<file path="src/rtl/mc_ctrl_pkg.sv">
// rtl/mc_ctrl_pkg.sv - shared types, opcodes and opcode classification for the multi-cycle controller
package mc_ctrl_pkg;

    typedef enum logic [2:0] {
        ST_IDLE   = 3'd0,
        ST_FETCH  = 3'd1,
        ST_DECODE = 3'd2,
        ST_EXEC   = 3'd3,
        ST_MEM    = 3'd4,
        ST_WB     = 3'd5,
        ST_TRAP   = 3'd6
    } state_t;

    typedef enum logic [1:0] {
        PC_PLUS4  = 2'd0,
        PC_BRANCH = 2'd1,
        PC_JALR   = 2'd2
    } pcsrc_t;

    typedef enum logic [3:0] {
        CL_R, CL_IARITH, CL_LOAD, CL_STORE, CL_BRANCH,
        CL_JAL, CL_JALR, CL_LUI, CL_AUIPC, CL_MULDIV, CL_ILLEGAL
    } opclass_t;

    localparam logic [6:0] OP_R      = 7'b0110011;
    localparam logic [6:0] OP_LOAD   = 7'b0000011;
    localparam logic [6:0] OP_STORE  = 7'b0100011;
    localparam logic [6:0] OP_IARITH = 7'b0010011;
    localparam logic [6:0] OP_BRANCH = 7'b1100011;
    localparam logic [6:0] OP_JAL    = 7'b1101111;
    localparam logic [6:0] OP_JALR   = 7'b1100111;
    localparam logic [6:0] OP_AUIPC  = 7'b0010111;
    localparam logic [6:0] OP_LUI    = 7'b0110111;

    localparam logic [6:0] F7_MULDIV = 7'b0000001;

    // The mul/div encoding shares the R-type opcode and is only legal with the M extension.
    function automatic opclass_t classify(input logic [6:0] op, input logic [6:0] funct7,
                                          input logic m_ext);
        opclass_t cls;
        case (op)
            OP_R:      cls = (funct7 == F7_MULDIV) ? (m_ext ? CL_MULDIV : CL_ILLEGAL) : CL_R;
            OP_LOAD:   cls = CL_LOAD;
            OP_STORE:  cls = CL_STORE;
            OP_IARITH: cls = CL_IARITH;
            OP_BRANCH: cls = CL_BRANCH;
            OP_JAL:    cls = CL_JAL;
            OP_JALR:   cls = CL_JALR;
            OP_AUIPC:  cls = CL_AUIPC;
            OP_LUI:    cls = CL_LUI;
            default:   cls = CL_ILLEGAL;
        endcase
        return cls;
    endfunction

endpackage

</file>
<file path="src/rtl/mc_alu_decode.sv">
// rtl/mc_alu_decode.sv - maps opcode class and function fields to the ALU control encoding
module mc_alu_decode
    import mc_ctrl_pkg::*;
(
    input  logic [3:0] opclass,
    input  logic [2:0] funct3,
    input  logic       funct7_b5,
    output logic [2:0] alucontrol,
    output logic       alu_sub
);

    always_comb begin
        alucontrol = 3'b000;
        alu_sub    = 1'b0;
        case (opclass)
            CL_R: begin
                alucontrol = funct3;
                alu_sub    = funct7_b5;
            end
            // Immediate forms carry no funct7, so bit 5 only selects srai over srli.
            CL_IARITH: begin
                alucontrol = funct3;
                alu_sub    = (funct3 == 3'b101) && funct7_b5;
            end
            CL_BRANCH: alu_sub = 1'b1;
            default: ;
        endcase
    end

endmodule

</file>
<file path="src/rtl/multicycle_controller.sv">
// rtl/multicycle_controller.sv - multi-cycle RV32I control FSM with memory timeouts and sticky traps
module multicycle_controller
    import mc_ctrl_pkg::*;
#(
    parameter bit M_EXT        = 1'b0,
    parameter int WAIT_TIMEOUT = 16,
    parameter int INSTRET_W    = 32
) (
    input  logic                 clk,
    input  logic                 rst_n,
    input  logic [6:0]           op,
    input  logic [2:0]           funct3,
    input  logic [6:0]           funct7,
    input  logic                 br_taken,
    input  logic                 imem_ready,
    input  logic                 dmem_ready,
    input  logic                 muldiv_done,
    output logic                 imem_req,
    output logic                 dmem_req,
    output logic                 dmem_we,
    output logic                 ir_we,
    output logic                 pc_we,
    output logic [1:0]           pcsrc,
    output logic                 regwrite,
    output logic                 alusrc,
    output logic                 memtoreg,
    output logic                 auipc,
    output logic                 lui,
    output logic                 muldiv_sel,
    output logic [2:0]           alucontrol,
    output logic                 alu_sub,
    output logic                 muldiv_start,
    output logic                 illegal,
    output logic                 bus_err,
    output logic [INSTRET_W-1:0] instret,
    output logic [2:0]           state
);

    localparam bit TIMEOUT_EN = (WAIT_TIMEOUT > 0);
    localparam int WCNT_W     = TIMEOUT_EN ? $clog2(WAIT_TIMEOUT + 1) : 1;
    localparam logic [WCNT_W-1:0] WAIT_LAST = TIMEOUT_EN ? WCNT_W'(WAIT_TIMEOUT - 1) : '0;

    state_t            cur, nxt;
    opclass_t          cls;
    logic [WCNT_W-1:0] wait_cnt;
    logic              exec_busy;
    logic              set_illegal, set_bus_err, wait_limit;
    logic [2:0]        alu_ctl;
    logic              alu_sb;

    assign cls        = classify(op, funct7, M_EXT);
    assign wait_limit = TIMEOUT_EN && (wait_cnt == WAIT_LAST);
    assign state      = cur;

    mc_alu_decode u_alu_decode (
        .opclass    (cls),
        .funct3     (funct3),
        .funct7_b5  (funct7[5]),
        .alucontrol (alu_ctl),
        .alu_sub    (alu_sb)
    );

    always_ff @(posedge clk or negedge rst_n) begin
        if (!rst_n) begin
            cur <= ST_IDLE;
        end else begin
            cur <= nxt;
        end
    end

    always_comb begin
        nxt          = cur;
        imem_req     = 1'b0;
        dmem_req     = 1'b0;
        dmem_we      = 1'b0;
        ir_we        = 1'b0;
        pc_we        = 1'b0;
        pcsrc        = PC_PLUS4;
        regwrite     = 1'b0;
        alusrc       = 1'b0;
        memtoreg     = 1'b0;
        auipc        = 1'b0;
        lui          = 1'b0;
        muldiv_sel   = 1'b0;
        alucontrol   = 3'b000;
        alu_sub      = 1'b0;
        muldiv_start = 1'b0;
        set_illegal  = 1'b0;
        set_bus_err  = 1'b0;
        case (cur)
            ST_IDLE: nxt = ST_FETCH;
            ST_FETCH: begin
                imem_req = 1'b1;
                if (imem_ready) begin
                    ir_we = 1'b1;
                    nxt   = ST_DECODE;
                end else if (wait_limit) begin
                    nxt         = ST_TRAP;
                    set_bus_err = 1'b1;
                end
            end
            ST_DECODE: begin
                if (cls == CL_ILLEGAL) begin
                    nxt         = ST_TRAP;
                    set_illegal = 1'b1;
                end else begin
                    nxt = ST_EXEC;
                end
            end
            ST_EXEC: begin
                alucontrol = alu_ctl;
                alu_sub    = alu_sb;
                alusrc     = (cls == CL_LOAD) || (cls == CL_STORE) || (cls == CL_IARITH);
                lui        = (cls == CL_LUI);
                auipc      = (cls == CL_AUIPC);
                case (cls)
                    CL_BRANCH: begin
                        pc_we = 1'b1;
                        pcsrc = br_taken ? PC_BRANCH : PC_PLUS4;
                        nxt   = ST_FETCH;
                    end
                    CL_LOAD, CL_STORE: nxt = ST_MEM;
                    CL_MULDIV: begin
                        muldiv_start = !exec_busy;
                        if (muldiv_done) nxt = ST_WB;
                    end
                    default: nxt = ST_WB;
                endcase
            end
            ST_MEM: begin
                dmem_req = 1'b1;
                dmem_we  = (cls == CL_STORE);
                if (dmem_ready) begin
                    if (cls == CL_STORE) begin
                        pc_we = 1'b1;
                        nxt   = ST_FETCH;
                    end else begin
                        nxt = ST_WB;
                    end
                end else if (wait_limit) begin
                    nxt         = ST_TRAP;
                    set_bus_err = 1'b1;
                end
            end
            ST_WB: begin
                regwrite   = 1'b1;
                pc_we      = 1'b1;
                memtoreg   = (cls == CL_LOAD);
                muldiv_sel = (cls == CL_MULDIV);
                if (cls == CL_JAL)       pcsrc = PC_BRANCH;
                else if (cls == CL_JALR) pcsrc = PC_JALR;
                nxt = ST_FETCH;
            end
            ST_TRAP: nxt = ST_TRAP;
            default: nxt = ST_IDLE;
        endcase
    end

    // The wait counter restarts whenever a FETCH or MEM wait is entered afresh.
    always_ff @(posedge clk or negedge rst_n) begin
        if (!rst_n) begin
            wait_cnt  <= '0;
            exec_busy <= 1'b0;
            illegal   <= 1'b0;
            bus_err   <= 1'b0;
            instret   <= '0;
        end else begin
            wait_cnt  <= ((cur == ST_FETCH || cur == ST_MEM) && nxt == cur) ?
                         wait_cnt + WCNT_W'(1) : '0;
            exec_busy <= (cur == ST_EXEC) && (nxt == ST_EXEC);
            if (set_illegal) illegal <= 1'b1;
            if (set_bus_err) bus_err <= 1'b1;
            if (pc_we)       instret <= instret + INSTRET_W'(1);
        end
    end

endmodule

</file>
<file path="config.mk">
export PLATFORM = ihp-sg13g2
export DESIGN_NAME = multicycle_controller
export DESIGN_NICKNAME = d
export VERILOG_FILES = /design/src/rtl/mc_ctrl_pkg.sv /design/src/rtl/mc_alu_decode.sv /design/src/rtl/multicycle_controller.sv
export SDC_FILE = /design/constraint.sdc
export NUM_CORES = 1
export LEC_CHECK = 0
export BUFFER_PORTS_ARGS = -buffer_cell sg13g2_buf_2
export CORE_MARGIN = 20
export CORE_UTILIZATION = 30
export CTS_BUF_LIST = sg13g2_buf_4 sg13g2_buf_8 sg13g2_buf_16
export DETAILED_ROUTE_END_ITERATION = 12
export GPL_TIMING_DRIVEN = 0
export MAX_ROUTING_LAYER = Metal4
export SYNTH_ARGS = -nofsm -noshare
export SYNTH_HDL_FRONTEND = slang
export SYNTH_SLANG_ARGS = --single-unit
</file>
<file path="constraint.sdc">
create_clock -name clk -period 1.95 [get_ports clk]
set_clock_uncertainty 0.05 [all_clocks]
set_input_delay 0.195 -clock clk [delete_from_list [all_inputs] [get_ports clk]]
set_output_delay 0.195 -clock clk [all_outputs]
set_load 0.1 [all_outputs]
</file>
==> flow_metrics.env, run 1 <==
export IMPL_yosysSeqAreaShare_pct=46.04
export IMPL_ir_drop_mv=7.280
export IMPL_status="finished clean"
export IMPL_finalMaxSlewViolations=0
export IMPL_yosysTopAreaCellShare_pct=46.04
export IMPL_cts_tree="done"
export IMPL_yosys_warnings=1
export IMPL_nFillCells=935
export IMPL_wl_metal4_um=185
export IMPL_hold_class="in -> async"
export IMPL_clkTransAtPathRegs_ns=0.05
export IMPL_io_pins=78
export IMPL_postLayoutCellArea_um2=5492
export IMPL_setup_viol=0
export IMPL_die_h_um=162.1
export IMPL_antenna_left=0
export IMPL_ys_ff_latch=42
export IMPL_cts_buffer_depth=2
export IMPL_cap_violations=0
export IMPL_drive_gt1_share_pct=25.13
export IMPL_dr_pass1_iters=4
export IMPL_synth_area_um2=4469
export IMPL_multi_input_area_um2=2179
export IMPL_drt_first_iter_violations=101
export IMPL_rsz0062_at_grt="false"
export IMPL_grt_ovfl_total=0
export IMPL_h_tree_depth=3
export IMPL_grt_pass1_vias=2368
export IMPL_holdWs_ns=0.09847
export IMPL_nNetsFinal=413
export IMPL_ys_top_cells_by_count="42 x dfrbpq_1, 34 x a21oi_1, 30 x xor2_1"
export IMPL_die_area_um2=26260
export IMPL_syn_to_final_growth_pct=22.90
export IMPL_fin_total_pwr_mw=2.653
export IMPL_n_tap_cell=0
export IMPL_wl_per_cell_um=25.22
export IMPL_wl_metal2_um=5164
export IMPL_placedCellCount=375
export IMPL_core_area_um2=14230
export IMPL_synth_area_leader_cell="dfrbpq_1"
export IMPL_cp_end_kind="output port"
export IMPL_arrival_ns=1.56
export IMPL_path_max_fanout=8
export IMPL_cts_buffers=9
export IMPL_grt_pass1_wl_um=15570
export IMPL_yosysUniqueCellTypes=29
export IMPL_maxSlewHeadroom_pct=86.85
export IMPL_start_util_pct=31.40
export IMPL_final_util_pct=38.59
export IMPL_cellLeakagePower_nw=565.0
export IMPL_std_cell_rows=31
export IMPL_yosysMostFrequentCell="dfrbpq_1"
export IMPL_start_kind="flop"
export IMPL_startpoint="state[0]"
export IMPL_port_buffer_count=72
export IMPL_die_w_um=162.1
export IMPL_clock_latency_ns=0.23
export IMPL_dp_hpwl_um=7936
export IMPL_place_congestion=0.6936
export IMPL_dpl_cell_area_um2=5289
export IMPL_regArea_um2=2058
export IMPL_postSynthCellCount=285
export IMPL_drc=0
export IMPL_cp_required_ns=1.70
export IMPL_viasPerCell=5.777
export IMPL_rr_startpoint="state[0]"
export IMPL_crit_type="reg -> out"
export IMPL_diodes=0
export IMPL_fin_crit_ns=1.807
export IMPL_vias=2276
export IMPL_syn_avg_cell_area_um2=15.68
export IMPL_tightest_slew_ns=0.3298
export IMPL_fin_crit_sh_pct=92.65
export IMPL_clock_root_buffer="buf_4"
export IMPL_synthFlopType="dfrbpq_1"
export IMPL_synth_area_leaders="dfrbpq_1 46%, xor2_1 9.7%, a21oi_1 6.9%"
export IMPL_grt_max_degree=9
export IMPL_grt_total_usage_pct=7.285
export IMPL_antenna_found_initial=0
export IMPL_final_cells=394
export IMPL_hold_viol=0
export IMPL_numClockSinks=42
export IMPL_max_freq_mhz=553.5
export IMPL_drv_fanout=0
export IMPL_wirelength_um=9935
export IMPL_powerDensity_nw_per_um2=483.0
export IMPL_dr_wl_metal3_um=4585
[path summary, 6_finish.rpt]
check | slack (ns) | to | cells after the start
worst max-delay path | 0.14 | pc_we | 10
worst min-delay path | 0.1 | instret[27] | 1
worst max register to register | 0.28 | instret[31] | 11
worst min register to register | 0.23 | instret[31] | 1
max in group asynchronous | 1.20 | wait_cnt[0] | 3
min in group clk | 0.18 | state[1] | 3
[layer usage]
metal   up-vias  global-route usage [%]  part of all wire (%)
Metal5        -                       -                     0
Metal3       27                   8.420                    46
Metal4        0                       0                   1.9
Metal1     1228                       -                     -
Metal2     1021                   13.09                    52
[cells in the final DEF (no fill, tap or decap), drive strengths merged]
| cell | count |
|---|---|
| nor2b | 5 |
| nand3b | 4 |
| a22oi | 3 |
| nand4 | 16 |
| dfrbpq | 42 |
| xnor2 | 4 |
| nor4 | 14 |
| o21ai | 7 |
| tielo | 2 |
| and2 | 9 |
| nand2b | 9 |
| xor2 | 30 |
| a221oi | 1 |
| inv | 22 |
| a21oi | 35 |
| or2 | 7 |
| nor3 | 11 |
| nand2 | 14 |
| nor2 | 17 |
| buf | 121 |
| nand3 | 15 |
| a21o | 4 |
| and3 | 2 |
[timing repair]
item / in CTS / in global routing
hold buffers: 0 / 0
pin swaps: 1 / 2
resized for setup: 2 / 2
setup buffers: 2 / 2
setup endpoints to repair: 1 / 12
[per-stage QoR]
step | TNS, ns | setup WS, ns
detailed placement | 0 | 0.01867
finish | 0 | 0.1433
global route | 0 | 0.001323
floorplan | -0.8390 | -0.2787
CTS | 0 | 0.002945
global placement | 0 | 0.1427
[where the power goes]
| group | internal, mW | switching (mW) |
|---|---|---|
| Combinational | 0.222 | 0.687 |
| Clock | 0.179 | 0.195 |
| Sequential | 1.30 | 0.0743 |
| Total | 1.70 | 0.956 |
[layout make-up]
| type | instances | area share (%) |
|---|---|---|
| plain buffers | 19 | 3.204 |
| inverters | 16 | 1.586 |
| repair buffers | 93 | 14.83 |
| clock inverters | 6 | 0.5946 |
| tie cells | 2 | 0.2643 |
| multi-input cells | 207 | 39.68 |
| clock buffers | 9 | 2.379 |
| flip-flops and latches | 42 | 37.46 |
[cells by family (layout without fill, tap and decap cells)]
| logic type | count (synthesis) | after routing | synth area share [%] |
|---|---|---|---|
| AOI/OAI and AO/OA | 50 | 50 | 10.84 |
| xor gates and xnor gates | 34 | 34 | 11.04 |
| buffers and inverters | 35 | 143 | 5.847 |
| DFF | 42 | 42 | 46.04 |
| other | 1 | 2 | 0.1624 |
| and+or+nand+nor | 123 | 123 | 26.07 |
[sequential cells by signal, indices dropped and copies added (netlist names)]
name and cells:
wait_cnt 5, instret 32, illegal 1, bus_err 1, state 3
[critical path, cell delays in order, from the launching register on]
cell      delay (ns)
dfrbpq_1        0.19
buf_2           0.08
buf_2           0.12
nand3b_1        0.10
buf_2           0.14
nor3_2          0.12
nand2b_1        0.10
buf_1           0.11
buf_2           0.13
nand2_2         0.06
buf_4           0.17
(Power assumes the default switching activity.)
==> run 2: changes to the inputs <==
- SYNTH_HIERARCHICAL: not set -> 1
==> flow_metrics.env, run 2 <==
export IMPL_status="finished clean"
export IMPL_synth_area_leaders="dfrbpq_1 45%, xnor2_1 6.0%, xor2_1 5.1%"
export IMPL_hold_buffers=0
export IMPL_yosysUniqueCellTypes=34
export IMPL_tightest_slew_ns=0.2927
export IMPL_start_kind="input port"
export IMPL_place_congestion=0.5954
export IMPL_layout_commonest_cell="buf_2"
export IMPL_powerDensity_nw_per_um2=450.6
export IMPL_holdWs_ns=0.1780
export IMPL_hold_viol=0
export IMPL_antenna_found_initial=0
export IMPL_setup_viol=0
export IMPL_cp_required_ns=1.70
export IMPL_finalMaxSlewViolations=0
export IMPL_start_util_pct=31.73
export IMPL_grt_ovfl_total=0
export IMPL_cap_violations=0
export IMPL_std_cell_rows=31
export IMPL_dp_hpwl_um=8044
export IMPL_synthFlopType="dfrbpq_1"
export IMPL_top_register="instret"
export IMPL_rsz0062_at_grt="false"
export IMPL_yosysSeqAreaShare_pct=45.04
export IMPL_maxSlewHeadroom_pct=88.33
export IMPL_syn_avg_cell_area_um2=16.43
export IMPL_p_switching_mw=0.8814
export IMPL_p_comb_share_pct=32.6
export IMPL_nNetsFinal=402
export IMPL_numClockSinks=42
export IMPL_grt_max_degree=9
export IMPL_grt_pass1_wl_um=15040
export IMPL_cts_buffers=9
export IMPL_yosysTopAreaCellShare_pct=45.04
export IMPL_ys_ff_latch=42
export IMPL_power_share_switching_pct=35.12
export IMPL_core_area_um2=14400
export IMPL_die_w_um=163.4
export IMPL_viasPerCell=5.708
export IMPL_max_freq_mhz=562.1
export IMPL_postSynthCellCount=278
export IMPL_wl_per_cell_um=25.68
export IMPL_synth_area_um2=4569
export IMPL_arrival_ns=1.53
export IMPL_clock_root_buffer="buf_4"
export IMPL_grt_pass1_vias=2225
export IMPL_wirelength_um=9863
export IMPL_io_pins=78
export IMPL_cp_end_kind="output port"
export IMPL_clkPwrFrac_pct=15.1
export IMPL_h_tree_depth=3
export IMPL_cellLeakagePower_nw=576.4
export IMPL_die_area_um2=26700
export IMPL_die_h_um=163.4
export IMPL_clkTransAtPathRegs_ns=0.04
export IMPL_dr_pass1_iters=4
export IMPL_yosysMostFrequentCell="dfrbpq_1"
export IMPL_power_internal_mw=1.628
export IMPL_fin_crit_ns=1.779
export IMPL_fin_setup_tns_ns=0
export IMPL_syn_to_final_growth_pct=21.92
export IMPL_port_buffer_count=72
export IMPL_vias=2192
export IMPL_fin_crit_sh_pct=91.23
export IMPL_diodes=0
export IMPL_drive_gt1_share_pct=30.99
export IMPL_clock_latency_ns=0.23
export IMPL_grt_total_usage_pct=7.014
export IMPL_regArea_um2=2063
export IMPL_hold_class="in -> reg"
export IMPL_multi_input_area_um2=2261
export IMPL_synth_area_leader_cell="dfrbpq_1"
export IMPL_antenna_left=0
export IMPL_final_cell_mix="76 x buf_2, 39 x dfrbpq_1, 27 x nor2_1, 27 x inv_1, 19 x xnor2_1"
export IMPL_ys_top_cells_by_count="42 x dfrbpq_1, 27 x nor2_1, 21 x inv_1"
export IMPL_seqPwrFrac_pct=52.4
export IMPL_drv_fanout=0
export IMPL_path_max_fanout=8
export IMPL_cts_buffer_depth=2
export IMPL_cts_tree="done"
export IMPL_largest_reg_flops=32
export IMPL_drc=0
export IMPL_crit_type="in -> out"
export IMPL_ir_drop_mv=4.385
export IMPL_drt_first_iter_violations=108
export IMPL_nFillCells=915
export IMPL_n_tap_cell=0
export IMPL_yosys_warnings=4
-- run 2: kinds of logic after synthesis --
| group | after synthesis | share of synthesized area [%] |
|---|---|---|
| other | 1 | 0.1589 |
| DFF | 42 | 45.04 |
| and+or+nand+nor | 139 | 31.53 |
| xor gates and xnor gates | 35 | 11.12 |
| buffers and inverters | 32 | 5.997 |
| AOI/OAI and AO/OA | 29 | 6.153 |
-- run 2: path summary, 6_finish.rpt --
path / start / to / slack (ns) / depth (start not counted)
max in group asynchronous: rst_n / instret[6] / 1.21 / 3
min in group asynchronous: rst_n / instret[4] / 0.30 / 2
hold / removal: imem_ready / state[1] / 0.18 / 3
hold reg to reg: instret[31] / instret[31] / 0.23 / 1
setup / recovery: op[3] / alucontrol[1] / 0.17 / 10
setup reg to reg: state[2] / instret[14] / 0.20 / 9
-- run 2: cell type report --
| class | instances | share of cell area, % |
|---|---|---|
| Buffer | 11 | 3.029 |
| Clock buffer | 9 | 2.345 |
| Clock inverter | 7 | 0.6840 |
| Inverter | 21 | 2.085 |
| Multi-Input combinational cell | 203 | 40.59 |
| Sequential cell | 42 | 37.04 |
| Tie cell | 2 | 0.2606 |
| Timing Repair Buffer | 89 | 13.97 |
-- run 2: power groups by stage --
stage | registers (mW) | logic, mW | clock network, mW
detailed placement | 1.33 | 0.824 | 0
floorplan | 1.57 | 0.382 | 0
global route | 1.32 | 0.866 | 0.424
global placement | 1.33 | 0.806 | 0
CTS | 1.32 | 0.826 | 0.389
finish | 1.31 | 0.817 | 0.378
-- run 2: what timing repair did --
action	CTS	global route
setup endpoints to repair	0	12
gates resized for setup	0	1
setup buffers	0	1
-- run 2: metrics by stage --
step           worst slack, ns  instance area [um^2]  total power, mW  util [%]  instances
4_1_cts                0.02633                  5561            2.531     38.62        383
3_3_place_gp            0.1632                  5276            2.132     36.64        351
5_1_grt                0.05150                  5570            2.613     38.68        384
6_report                0.1711                  5570            2.510     38.68        384
3_5_place_dp           -0.1749                  5392            2.153     37.45        367
2_1_floorplan          0.01655                  4623            1.950         -        279
-- run 2: layer usage --
| metal | track usage [%] | routed length (um) |
|---|---|---|
| Metal2 | 14.30 | 5970 |
| Metal3 | 6.804 | 3768 |
| Metal4 | 0 | 124 |
| Metal5 | - | 0 |
-- run 2: critical path, stage by stage --
cell and delay (ns):
buf_2 0.06, buf_1 0.16, or2_1 0.19, nor3_1 0.07, a221oi_1 0.19, o21ai_1 0.12, nor3_2 0.14, and2_1 0.11
and2_1 0.08, buf_2 0.22
==> run 3: changes to the inputs <==
- CORE_UTILIZATION: 30 -> 40
- SKIP_CTS_REPAIR_TIMING: not set -> 1
==> flow_metrics.env, run 3 (synthesis gave the netlist of run 2 again) <==
export IMPL_status="finished clean"
export IMPL_wl_metal2_um=5680
export IMPL_tightest_slew_ns=0.2858
export IMPL_hold_class="in -> reg"
export IMPL_fin_crit_ns=1.829
export IMPL_setup_viol=0
export IMPL_drt_first_iter_violations=99
export IMPL_worst_path_most_repeated_cell="buf_1"
export IMPL_powerDensity_nw_per_um2=446.8
export IMPL_worst_path_buf_inv=4
export IMPL_start_kind="flop"
export IMPL_fin_crit_sh_pct=93.79
export IMPL_clkTransAtPathRegs_ns=0.04
export IMPL_syn_to_final_growth_pct=22.56
export IMPL_grt_max_degree=9
export IMPL_seqPwrFrac_pct=52.4
export IMPL_dp_slack_ns=-0.1269
export IMPL_holdPathEnd="state[1]"
export IMPL_r2r_worst_path_cells=9
export IMPL_dr_wl_metal3_um=3668
export IMPL_maxSlewHeadroom_pct=88.60
export IMPL_grt_ovfl_total=0
export IMPL_diodes=0
export IMPL_place_congestion=0.6309
export IMPL_power_share_switching_pct=34.88
export IMPL_std_cell_rows=27
export IMPL_fin_setup_tns_ns=0
export IMPL_max_stage_delay_ns=0.22
export IMPL_holdCritStartpoint="imem_ready"
export IMPL_clkPwrFrac_pct=14.9
export IMPL_grt_total_usage_pct=8.424
export IMPL_cap_violations=0
export IMPL_grt_pass1_wl_um=14490
export IMPL_die_h_um=146.9
export IMPL_nNetsFinal=406
export IMPL_dr_pass1_iters=4
export IMPL_max_freq_mhz=546.8
export IMPL_start_util_pct=42.01
export IMPL_path_max_fanout=8
export IMPL_core_area_um2=10880
export IMPL_h_tree_depth=3
export IMPL_crit_chain="nand3b_1, nor4_2, a22oi_1, buf_4, buf_1, buf_16, buf_1, nor3_2, xor2_1"
export IMPL_antenna_left=0
export IMPL_wl_metal4_um=127
export IMPL_clock_root_buffer="buf_4"
export IMPL_rr_startpoint="state[2]"
export IMPL_die_area_um2=21570
export IMPL_io_pins=78
export IMPL_drv_fanout=0
export IMPL_cts_buffer_depth=2
export IMPL_n_tap_cell=0
export IMPL_viasPerCell=5.552
export IMPL_ir_drop_mv=6.304
export IMPL_hold_viol=0
export IMPL_power_internal_mw=1.629
export IMPL_reg2reg_setup_slack_ns=0.12
export IMPL_finalMaxSlewViolations=0
export IMPL_final_cell_mix="76 x buf_2, 39 x dfrbpq_1, 27 x nor2_1, 27 x inv_1, 22 x buf_1"
export IMPL_arrival_ns=1.89
export IMPL_grt_pass1_vias=2214
export IMPL_p_switching_mw=0.8726
export IMPL_cp_slowest_cell="dfrbpq_2"
export IMPL_cellLeakagePower_nw=354.1
export IMPL_drc=0
export IMPL_crit_family="buffers and inverters"
export IMPL_top_layer="Metal4"
export IMPL_drive_gt1_share_pct=30.67
export IMPL_layout_commonest_cell="buf_2"
export IMPL_vias=2154
export IMPL_port_buffer_count=72
export IMPL_cp_end_kind="flop"
export IMPL_cts_tree="done"
export IMPL_cp_required_ns=2.01
export IMPL_wl_per_cell_um=24.43
export IMPL_wirelength_um=9477
export IMPL_setup_ws_ns=0.1211
export IMPL_fin_total_pwr_mw=2.502
export IMPL_dp_hpwl_um=7729
export IMPL_die_w_um=146.9
export IMPL_min_delay_path_depth=3
export IMPL_cts_buffers=9
export IMPL_antenna_found_initial=0
export IMPL_r2r_end="instret[26]"
export IMPL_largest_reg_flops=32
export IMPL_top_register="instret"
export IMPL_clock_latency_ns=0.23
export IMPL_crit_type="reg -> reg"
export IMPL_numClockSinks=42
export IMPL_nFillCells=647
export IMPL_p_comb_share_pct=32.7
## run 3: changes by cell type in the layout (fill, tap and decap cells not counted)
cell	before	now
buf_1	18	22
## run 3: metrics by stage
step | instance area [um^2] | hold WS [ns] | std cells | utilization [%]
5_1_grt | 5599 | 0.1741 | 388 | 51.48
3_5_place_dp | 5400 | 0.2190 | 368 | 49.65
4_1_cts | 5568 | 0.1665 | 384 | 51.20
3_3_place_gp | 5276 | 0.2194 | 351 | 48.52
6_report | 5599 | 0.1787 | 388 | 51.48
2_1_floorplan | 4623 | 0.2318 | 279 | -
## run 3: worst max path at each step
| stage | start | endpoint | slack, ns | cells past startpoint |
|---|---|---|---|---|
| final | state[2] | instret[26] | 0.12 | 9 |
| after floorplan | state[0] | ir_we | 0.02 | 3 |
| after global placement | op[3] | alucontrol[1] | 0.12 | 9 |
| after CTS | op[3] | alucontrol[0] | -0.0004 | 10 |
| after global routing | op[3] | alucontrol[1] | -0.02 | 11 |
| after detailed placement | op[4] | instret[11] | -0.13 | 11 |
## run 3: layout make-up
| cell class | instances | area, um^2 | area share, % |
|---|---|---|---|
| multi-input combinational | 203 | 2261 | 40.38 |
| clock inverter | 7 | 38.10 | 0.6805 |
| clock buffer | 9 | 130.6 | 2.333 |
| buffer | 11 | 168.7 | 3.014 |
| inverter | 21 | 116.1 | 2.074 |
| tie | 2 | 14.52 | 0.2592 |
| timing repair buffer | 93 | 807.4 | 14.42 |
| sequential | 42 | 2063 | 36.84 |
## run 3: routing by layer
metal | track usage, % | vias to the layer above
Metal5 | - | -
Metal3 | 8.539 | 25
Metal2 | 16.70 | 945
Metal4 | 0 | 0
Metal1 | - | 1184
## run 3: tightest hold or removal path, stage by stage
cell and delay [ns]:
buf_2 0.08, o21ai_1 0.08, o21ai_1 0.04
## run 3: power groups by stage
stage,Combinational (mW),Sequential [mW],Clock [mW]
2_1_floorplan,0.382,1.57,0
3_3_place_gp,0.805,1.33,0
3_5_place_dp,0.821,1.33,0
4_1_cts,0.823,1.31,0.388
5_1_grt,0.863,1.32,0.416
6_report,0.818,1.31,0.373
